[src/rtl/alu_pattern_engine.sv]
// alu_pattern_engine: pattern applier and response checker for the 2-bit alu core.
// Accepts one pattern at a time and fills its X bits. It drives the filled PI vector
// into the alu and waits SETTLE_CYC cycles. It then strobes zout against the captured
// expectation under the captured mask.
// Ports:
//   clk, rst                  clock (rising edge), synchronous active-high reset
//   pat_valid/pat_ready       pattern handshake
//   pat_pi, pat_pi_x          5-bit PI vector ([4:3]=ain, [2:1]=bin, [0]=sel) and X flags
//   pat_xpct, pat_mask        expected zout and per-bit compare mask
//   pat_last                  final pattern of the set
//   ain, bin, sel             registered drive into the alu
//   zout                      alu response
//   fail_pulse, fail_bits     miscompare pulse and masked difference of the last strobe
//   pat_cnt, fail_cnt         saturating pattern and failure counters
//   toggle_cnt                saturating sum of PI Hamming distances between applied vectors
//   done                      set by the pat_last strobe, cleared by the next accept
module alu_pattern_engine #(
   parameter int unsigned SETTLE_CYC = 2,
   parameter int unsigned FILL_MODE  = 2,
   parameter int unsigned CNT_W      = 16
) (
   input  logic             clk,
   input  logic             rst,
   input  logic             pat_valid,
   output logic             pat_ready,
   input  logic [4:0]       pat_pi,
   input  logic [4:0]       pat_pi_x,
   input  logic [1:0]       pat_xpct,
   input  logic [1:0]       pat_mask,
   input  logic             pat_last,
   output logic [1:0]       ain,
   output logic [1:0]       bin,
   output logic             sel,
   input  logic [1:0]       zout,
   output logic             fail_pulse,
   output logic [1:0]       fail_bits,
   output logic [CNT_W-1:0] pat_cnt,
   output logic [CNT_W-1:0] fail_cnt,
   output logic [CNT_W-1:0] toggle_cnt,
   output logic             done
);

   localparam int unsigned PI_W = 5;
   localparam int unsigned Z_W  = 2;
   localparam int unsigned SC_W = 8;
   localparam int unsigned TG_W = 3;
   localparam int unsigned SUM_W = CNT_W + TG_W;
   localparam logic [CNT_W-1:0] CNT_MAX = '1;

   typedef enum logic [1:0] {IDLE, APPLY, STROBE} state_t;

   state_t           state, state_d;
   logic [SC_W-1:0]  settle, settle_d;
   logic             accept, strobe, ready_d;
   logic [PI_W-1:0]  pi_q, filled;
   logic [Z_W-1:0]   xpct_q, mask_q, miss;
   logic             last_q;
   logic [TG_W-1:0]  tog_inc;

   // Saturating add; the sum is wide enough for any increment up to 7.
   function automatic logic [CNT_W-1:0] sat_add(input logic [CNT_W-1:0] a,
                                                input logic [TG_W-1:0] inc);
      logic [SUM_W-1:0] s;
      s = SUM_W'(a) + SUM_W'(inc);
      return (s > SUM_W'(CNT_MAX)) ? CNT_MAX : CNT_W'(s);
   endfunction

   // State register
   always_ff @(posedge clk) begin
      if (rst) begin
         state  <= IDLE;
         settle <= '0;
      end else begin
         state  <= state_d;
         settle <= settle_d;
      end
   end

   // Next state and handshake decode
   always_comb begin
      state_d  = state;
      settle_d = settle;
      accept   = 1'b0;
      strobe   = 1'b0;
      case (state)
         IDLE: begin
            if (pat_valid && pat_ready) begin
               accept   = 1'b1;
               state_d  = APPLY;
               settle_d = SC_W'(SETTLE_CYC - 1);
            end
         end
         APPLY: begin
            if (settle == '0) state_d  = STROBE;
            else              settle_d = settle - SC_W'(1);
         end
         STROBE: begin
            strobe  = 1'b1;
            state_d = IDLE;
         end
         default: state_d = IDLE;
      endcase
      ready_d = (state_d == IDLE);
   end

   // X fill against the currently applied vector
   always_comb begin
      filled = pat_pi;
      for (int i = 0; i < int'(PI_W); i++) begin
         if (pat_pi_x[i]) begin
            if (FILL_MODE == 0)      filled[i] = 1'b0;
            else if (FILL_MODE == 1) filled[i] = 1'b1;
            else                     filled[i] = pi_q[i];
         end
      end
   end

   // Hamming distance between the new and previously applied vector
   always_comb begin
      tog_inc = '0;
      for (int i = 0; i < int'(PI_W); i++) begin
         tog_inc = tog_inc + TG_W'(filled[i] ^ pi_q[i]);
      end
   end

   assign miss = (zout ^ xpct_q) & mask_q;

   // Pattern capture, strobe compare and statistics
   always_ff @(posedge clk) begin
      if (rst) begin
         pat_ready  <= 1'b0;
         pi_q       <= '0;
         xpct_q     <= '0;
         mask_q     <= '0;
         last_q     <= 1'b0;
         fail_pulse <= 1'b0;
         fail_bits  <= '0;
         pat_cnt    <= '0;
         fail_cnt   <= '0;
         toggle_cnt <= '0;
         done       <= 1'b0;
      end else begin
         pat_ready  <= ready_d;
         fail_pulse <= 1'b0;
         if (accept) begin
            pi_q       <= filled;
            xpct_q     <= pat_xpct;
            mask_q     <= pat_mask;
            last_q     <= pat_last;
            toggle_cnt <= sat_add(toggle_cnt, tog_inc);
            done       <= 1'b0;
         end
         if (strobe) begin
            pat_cnt   <= sat_add(pat_cnt, TG_W'(1));
            fail_bits <= miss;
            if (|miss) begin
               fail_cnt   <= sat_add(fail_cnt, TG_W'(1));
               fail_pulse <= 1'b1;
            end
            if (last_q) done <= 1'b1;
         end
      end
   end

   // The applied vector is held between patterns
   assign ain = pi_q[4:3];
   assign bin = pi_q[2:1];
   assign sel = pi_q[0];

endmodule

[config.mk]
export PLATFORM = ihp-sg13g2
export DESIGN_NAME = alu_pattern_engine
export DESIGN_NICKNAME = d
export VERILOG_FILES = /design/src/rtl/alu_pattern_engine.sv
export SDC_FILE = /design/constraint.sdc
export NUM_CORES = 1
export LEC_CHECK = 0
export ABC_AREA = 1
export BUFFER_PORTS_ARGS = -buffer_cell sg13g2_buf_4
export CAP_MARGIN = 40
export CELL_PAD_IN_SITES_DETAIL_PLACEMENT = 1
export CELL_PAD_IN_SITES_GLOBAL_PLACEMENT = 1
export CORE_UTILIZATION = 40
export CTS_BUF_LIST = sg13g2_buf_16
export DETAILED_ROUTE_END_ITERATION = 7
export GPL_ROUTABILITY_DRIVEN = 0
export GPL_TIMING_DRIVEN = 0
export PLACE_DENSITY_LB_ADDON = 0.1
export SLEW_MARGIN = 0
export SYNTH_ARGS = -nofsm -noshare
export SYNTH_HDL_FRONTEND = slang
export SYNTH_SLANG_ARGS = --single-unit
[constraint.sdc]
create_clock -name clk -period 4 [get_ports clk]
set_input_delay 0.8 -clock clk [delete_from_list [all_inputs] [get_ports clk]]
set_output_delay 0.8 -clock clk [all_outputs]
set_load 0.05 [all_outputs]
==> results of run 1 <==
-- registers in the layout (all words and copies together), names as in the netlist, 2 cells and up --
register,count
fail_cnt,16
pat_cnt,16
toggle_cnt,16
settle,8
pi_q,5
fail_bits,2
mask_q,2
state,2
xpct_q,2
-- report_power, final --
part / internal [uW] / total, uW / switching (uW)
Clock: 617 / 871 / 253
Combinational: 44.2 / 124 / 79.3
Sequential: 1010 / 1020 / 7.16
-- logic make-up (layout without fill, tap and decap cells) --
| kind of cell | after synthesis | in the layout | synth area share, % |
|---|---|---|---|
| AO/OA/AOI/OAI | 104 | 104 | 13.9 |
| other | 1 | 73 | 0.104 |
| XOR/XNOR | 34 | 34 | 7.09 |
| multiplexers | 1 | 1 | 0.261 |
| AND/OR/NAND/NOR | 159 | 159 | 20.0 |
| buffers and inverters | 86 | 199 | 7.22 |
| flip-flops | 73 | 73 | 51.4 |
-- worst max path at each step --
stage / start / to / depth (start not counted)
final: pat_pi[2] / toggle_cnt[14] / 21
after floorplan: pat_pi[2] / toggle_cnt[14] / 20
after detailed placement: pat_pi[2] / toggle_cnt[14] / 21
after global placement: pat_pi[2] / toggle_cnt[15] / 20
after CTS: pat_pi[2] / toggle_cnt[14] / 21
after global routing: pat_pi[2] / toggle_cnt[14] / 22
-- per-layer routing --
metal	global-route usage [%]	routed length, um	vias to the layer above
Metal1	-	-	1847
Metal2	20.3	8580	1449
Metal3	10.8	5880	22
Metal4	0	70	0
Metal5	0	0	-
-- per-stage QoR --
stage / instances / worst slack [ns] / utilization (%) / power (uW)
after floorplan: 530 / 1.30 / - / 1100
after global placement: 606 / 1.00 / 50.8 / 1140
after detailed placement: 619 / 0.890 / 51.3 / 1150
after CTS: 643 / 1.09 / 56.1 / 2030
after global routing: 643 / 0.781 / 56.1 / 2070
final: 643 / 1.10 / 56.1 / 2010
-- cells in the mapped netlist (all sizes together) (5+ instances only) --
library cell	n
nor4	7
nand3	19
nand2b	8
nand2	42
inv	73
nand3b	5
nor3	15
buf	13
dfrbpq	73
a22oi	6
o21ai	24
nor2	50
xnor2	31
nand4	5
a21oi	72
-- worst register-to-register path, stage by stage (launching register included) --
cell and delay (ns):
dfrbpq_1 0.21, nor2_1 0.05, nand3b_1 0.15, inv_1 0.08, nand3_1 0.11, and2_1 0.12, xnor2_1 0.12, xnor2_1 0.16
nand2_2 0.07, nand2_2 0.05, nand2_2 0.05, nand2_2 0.06, nand3b_1 0.17, nor2_2 0.12, nand3_1 0.18, nor2_2 0.14
nand2b_2 0.11, nor3_2 0.15, nand3_1 0.15, nor2_2 0.07, nor2_1 0.04
-- cell usage in the layout, fill, tap and decap left out, types with 8 or more instances in the layout --
cell	count
inv_1	76
buf_4	76
dfrbpq_1	73
tiehi	73
a21oi_1	71
nor2_1	44
nand2_1	34
xnor2_1	31
buf_1	26
o21ai_1	24
nand3_1	19
buf_16	17
nor3_1	13
nand2_2	8
-- area by class of cell --
class                      instances  area (sq um)
buffer                            13          94.3
fill                            1164          7420
inverter                          73           408
tie                               73           530
clock inverter                     7          38.1
clock buffer                      17           771
timing repair buffer              89          1200
multi-input combinational        298          2870
sequential                        73          3580
==> impl_metrics.py, run 1 <==
metrics = {
    "synthesis": {
        "synth_cell_types": 31,
        "seq_area_frac_synth_pct": 51.4,
        "synth_top_area_cell": "dfrbpq_1",
        "synth-main-ff-cell": "dfrbpq_1",
        "yosys-top-cells-area": "dfrbpq_1 51%, a21oi_1 9.3%, xnor2_1 6.5%, inv_1 5.4%, nor2_1 4.6%",
        "ys_ff_latch": 73,
        "synth_top_area_share_pct": 51.4,
        "yosysWarnings": 1,
        "post_synth.cell_area_avg_sq_um": 15.2,
        "synth_area_sq_mm": 0.00696,
        "syn_inst": 458,
    },
    "timing": {
        "rsz0062_at_grt": "false",
        "finalClockSkew_ns": 0.0106,
        "period_share_pct": 72.6,
        "slew_headroom_pct": 89.1,
        "worst_pin_slew_ns": 0.272,
        "timing.final.crit_period_ns": 2.90,
        "setup_tns_ns": 0,
        "finalHoldViolCount": 0,
        "drv_slew": 0,
        "setup_viol_count_final": 0,
        "drv_fanout": 1,
        "max_freq_mhz": 344,
        "holdWs_ns": 0.291,
    },
    "critical_path": {
        "worstPathArrival_ns": 3.00,
        "timing.rr.start": "pi_q[2]",
        "critPathMostFrequentCell": "nand2_2",
        "crit_path_end_kind": "flop",
        "cp-start-kind": "input port",
        "rrSetupSlack_ns": 1.52,
        "path_cells": "buf_4 -> nor2_1 -> nand3b_1 -> inv_1 -> nand3_1 -> and2_1 -> xnor2_1 -> xnor2_1 -> nand2_2 -> nand2_2 -> nand2_2 -> nand2_2 -> nand3b_1 -> nor2_2 -> nand3_1 -> nor2_2 -> nand2b_2 -> nor3_2 -> nand3_1 -> nor2_2 -> nor2_1",
        "max_stage_delay_ns": 0.18,
        "crit_slowest_cell": "nand3_1",
        "reg2reg_depth": 20,
        "path_buf_inv": 2,
        "path_delay_family": "simple AND/OR/NAND/NOR gates",
        "rr_endpoint": "toggle_cnt[14]",
        "critical_path_class": "input port to flop",
        "cp.required_ns": 4.09,
        "path_max_fanout": 4,
    },
    "die": {
        "dieArea_sq_mm": 0.0279,
        "rows": 34,
        "core_sq_mm": 0.0169,
        "dieWidth_um": 167,
        "die_h_um": 167,
        "ioPinCount": 78,
        "initial_utilization_pct": 41.2,
        "taps": 0,
    },
    "final_layout": {
        "antenna_cells": 0,
        "layout.nets": 658,
        "areaGrowthSynthToFinish_pct": 36.3,
        "final_layout_size_suffix_gt1_share_pct": 18.0,
        "final_area_sq_mm": 0.00949,
    },
    "route": {
        "drc": 0,
        "wl_per_cell_um": 22.6,
        "wl_um": 14500,
        "viasPerCell": 5.16,
        "drtIter0Drc": 135,
        "antenna_left": 0,
        "via_count": 3318,
        "dr.pass1.iters": 4,
    },
    "run_status": {
        "violations": "fanout limit",
        "status": "complete, but fails checks",
    },
    "global_routing": {
        "grt_max_degree": 17,
        "grt_pass1_wl_um": 24000,
        "grt_overflow": 0,
        "grt_pass1_vias": 3678,
        "grt_usage_pct": 7.47,
        "antenna_found_initial": 0,
    },
    "clocking": {
        "cts-buffers-inserted": 17,
        "cts-resized-gates": 0,
        "cts_tree": "built",
        "postCtsSetupRepairBufs": 0,
        "clk_path_buf_depth": 2,
        "ctsHoldBuffers": 0,
        "ctsRootBufferMaster": "buf_16",
        "clk_latency_ns": 0.22,
        "cts_sinks": 73,
        "h-tree-depth": 4,
        "path_clk_slew_ns": 0.02,
    },
    "worst_hold_path": {
        "hold_depth": 2,
        "hp-class": "flop to flop",
        "hold_end": "mask_q[1]",
        "hold_start": "mask_q[1]",
    },
    "power": {
        "cellPowerDensity_mw_per_mm2": 212,
        "ir_drop_mv": 3.92,
        "power.leakage_uw": 0.459,
    },
    "placed_design": {
        "dp_hpwl_um": 11800,
        "placed_cell_area_sq_mm": 0.00868,
        "portBuffers": 76,
    },
    "job": {
        "max_cap_violations": 0,
    },
}
(Power assumes the default switching activity.)
==> run 2: changes to the inputs <==
Settings changed: CORE_UTILIZATION 40 to 39.
Clock period 4 ns to 2.38 ns, I/O delays scaled along.
==> impl_metrics.py, run 2 (synthesis results as in run 1) <==
metrics = {
    "run_status": {
        "status": "complete, but fails checks",
        "violations": "fanout limit, setup timing",
    },
    "timing": {
        "timing.final.crit_period_ns": 2.41,
        "slew_headroom_pct": 89.5,
        "setup_viol_count_final": 12,
        "holdWs_ns": 0.280,
        "finalHoldViolCount": 0,
        "timing.final.ws_setup_ns": -0.0314,
        "worst_pin_slew_ns": 0.264,
        "rsz0062_at_grt": "true",
        "drv_fanout": 1,
        "finalClockSkew_ns": 0.0156,
        "period_share_pct": 101,
        "max_freq_mhz": 415,
        "drv_slew": 0,
    },
    "power": {
        "clkPwrFrac_pct": 42.7,
        "comb_power_share_pct": 7.6,
        "ir_drop_mv": 6.03,
        "power.internal_uw": 2840,
        "seqPwrFrac_pct": 49.7,
        "power.leakage_uw": 0.420,
        "swShare_pct": 17.5,
        "power.switching_uw": 602,
        "cellPowerDensity_mw_per_mm2": 334,
        "power_uw": 3440,
    },
    "critical_path": {
        "worstPathArrival_ns": 2.49,
        "timing.rr.start": "pi_q[2]",
        "critical_path_class": "input port to flop",
        "cp-start-kind": "input port",
        "reg2reg_depth": 20,
        "rrSetupSlack_ns": 0.04,
        "crit_start": "pat_pi_x[2]",
        "crit_path_end_kind": "flop",
        "path_max_fanout": 8,
        "cp.required_ns": 2.46,
    },
    "route": {
        "viasPerCell": 5.17,
        "dr.pass1.iters": 4,
        "wl_um": 17100,
        "wl_per_cell_um": 23.8,
        "antenna_left": 0,
        "drc": 0,
        "drtIter0Drc": 159,
        "via_count": 3725,
    },
    "global_routing": {
        "grt_pass1_vias": 3927,
        "grt_max_degree": 17,
        "grt_overflow": 0,
        "antenna_found_initial": 0,
        "grt_usage_pct": 8.35,
        "grt_pass1_wl_um": 26600,
    },
    "placed_design": {
        "pre_cts_slack_ns": -0.414,
        "placedCellCount": 619,
        "dp_hpwl_um": 11900,
        "portBuffers": 76,
        "placed_cell_area_sq_mm": 0.00868,
    },
    "clocking": {
        "cts_tree": "built",
        "clk_path_buf_depth": 2,
        "cts-buffers-inserted": 17,
        "path_clk_slew_ns": 0.02,
        "ctsRootBufferMaster": "buf_16",
        "clk_latency_ns": 0.22,
        "cts_sinks": 73,
        "h-tree-depth": 4,
    },
    "final_layout": {
        "final_layout_size_suffix_gt1_share_pct": 21.9,
        "layout_commonest_cell": "buf_1",
        "biggestRegsByFlops": "fail_cnt: 16 flops, pat_cnt: 16 flops, toggle_cnt: 16 flops",
        "antenna_cells": 0,
        "final_area_sq_mm": 0.0103,
        "fin_cells": 721,
        "layout_common_cells": "98 x buf_1, 73 x inv_1, 73 x tiehi, 73 x buf_4, 72 x dfrbpq_1",
        "fillers": 1153,
        "areaGrowthSynthToFinish_pct": 47.9,
        "layout.nets": 736,
    },
    "die": {
        "initial_utilization_pct": 40.7,
        "rows": 34,
        "core_sq_mm": 0.0171,
        "ioPinCount": 78,
        "dieWidth_um": 169,
        "dieArea_sq_mm": 0.0284,
        "taps": 0,
        "die_h_um": 169,
    },
    "worst_hold_path": {
        "hp-class": "flop to flop",
        "hold_depth": 1,
        "hold_start": "settle[7]",
    },
    "job": {
        "max_cap_violations": 0,
    },
}
[run 2: cell count changes in the layout (fill, tap and decap cells not counted), moves of 4 or more]
cell	previous run	this run
buf_8	0	4
nand2_2	8	14
a21oi_1	71	61
buf_1	26	98
nand2_1	34	28
nor2_2	6	19
nor2_1	44	31
a21oi_2	1	11
buf_2	0	4
[run 2: worst paths after layout]
path                                      end
worst max-delay path            toggle_cnt[7]
worst min-delay path                settle[7]
worst max register to register  toggle_cnt[7]
worst min register to register      settle[7]
[run 2: power groups by stage]
stage | clock (uW) | combinational, uW | sequential (uW)
5_1_grt | 1550 | 295 | 1710
3_3_place_gp | 0 | 194 | 1720
2_1_floorplan | 0 | 115 | 1740
3_5_place_dp | 0 | 206 | 1720
6_report | 1470 | 261 | 1710
4_1_cts | 1490 | 243 | 1710
[run 2: final cells by class]
type / instances / area, sq um / share of cell area, %
flip-flops and latches: 73 / 3580 / 34.8
multi-input cells: 298 / 3010 / 29.3
repair buffers: 167 / 1850 / 18.0
clock buffers: 17 / 771 / 7.49
tie cells: 73 / 530 / 5.15
inverters: 73 / 417 / 4.05
plain buffers: 13 / 96.2 / 0.934
clock inverters: 7 / 38.1 / 0.370
[run 2: timing repair]
| action | 4_1_cts | 5_1_grt |
|---|---|---|
| pin swaps | 8 | 32 |
| setup buffers | 55 | 41 |
| hold buffers | 0 | 0 |
| endpoints found under the setup margin | 19 | 31 |
| gates resized for setup | 5 | 46 |
[run 2: per-stage QoR]
| step | setup TNS [ns] | util (%) |
|---|---|---|
| 2_1_floorplan | 0 | - |
| 3_3_place_gp | -3.82 | 50.2 |
| 5_1_grt | -3.55 | 60.2 |
| 6_report | -0.268 | 60.2 |
| 4_1_cts | 0 | 58.0 |
| 3_5_place_dp | -6.00 | 50.8 |
[run 2: worst max-delay path: stages]
cell	delay, ns
buf_4	0.06
inv_1	0.05
nand3b_1	0.15
inv_1	0.08
nand3_1	0.11
and2_2	0.13
xnor2_1	0.12
xnor2_1	0.13
buf_1	0.11
nand2_2	0.05
nand2_2	0.04
nand2_2	0.05
nand2_2	0.05
nand4_1	0.12
nor3_2	0.10
nand4_1	0.15
nor3_2	0.11
nand3_1	0.13
buf_2	0.13
buf_8	0.10
a21oi_2	0.06
[run 2: per-layer routing]
layer | vias up | global-route usage (%) | wire length (um)
Metal3 | 60 | 10.9 | 6390
Metal4 | 3 | 0.337 | 383
Metal5 | - | 0 | 7
Metal1 | 2009 | - | -
Metal2 | 1653 | 23.8 | 10300
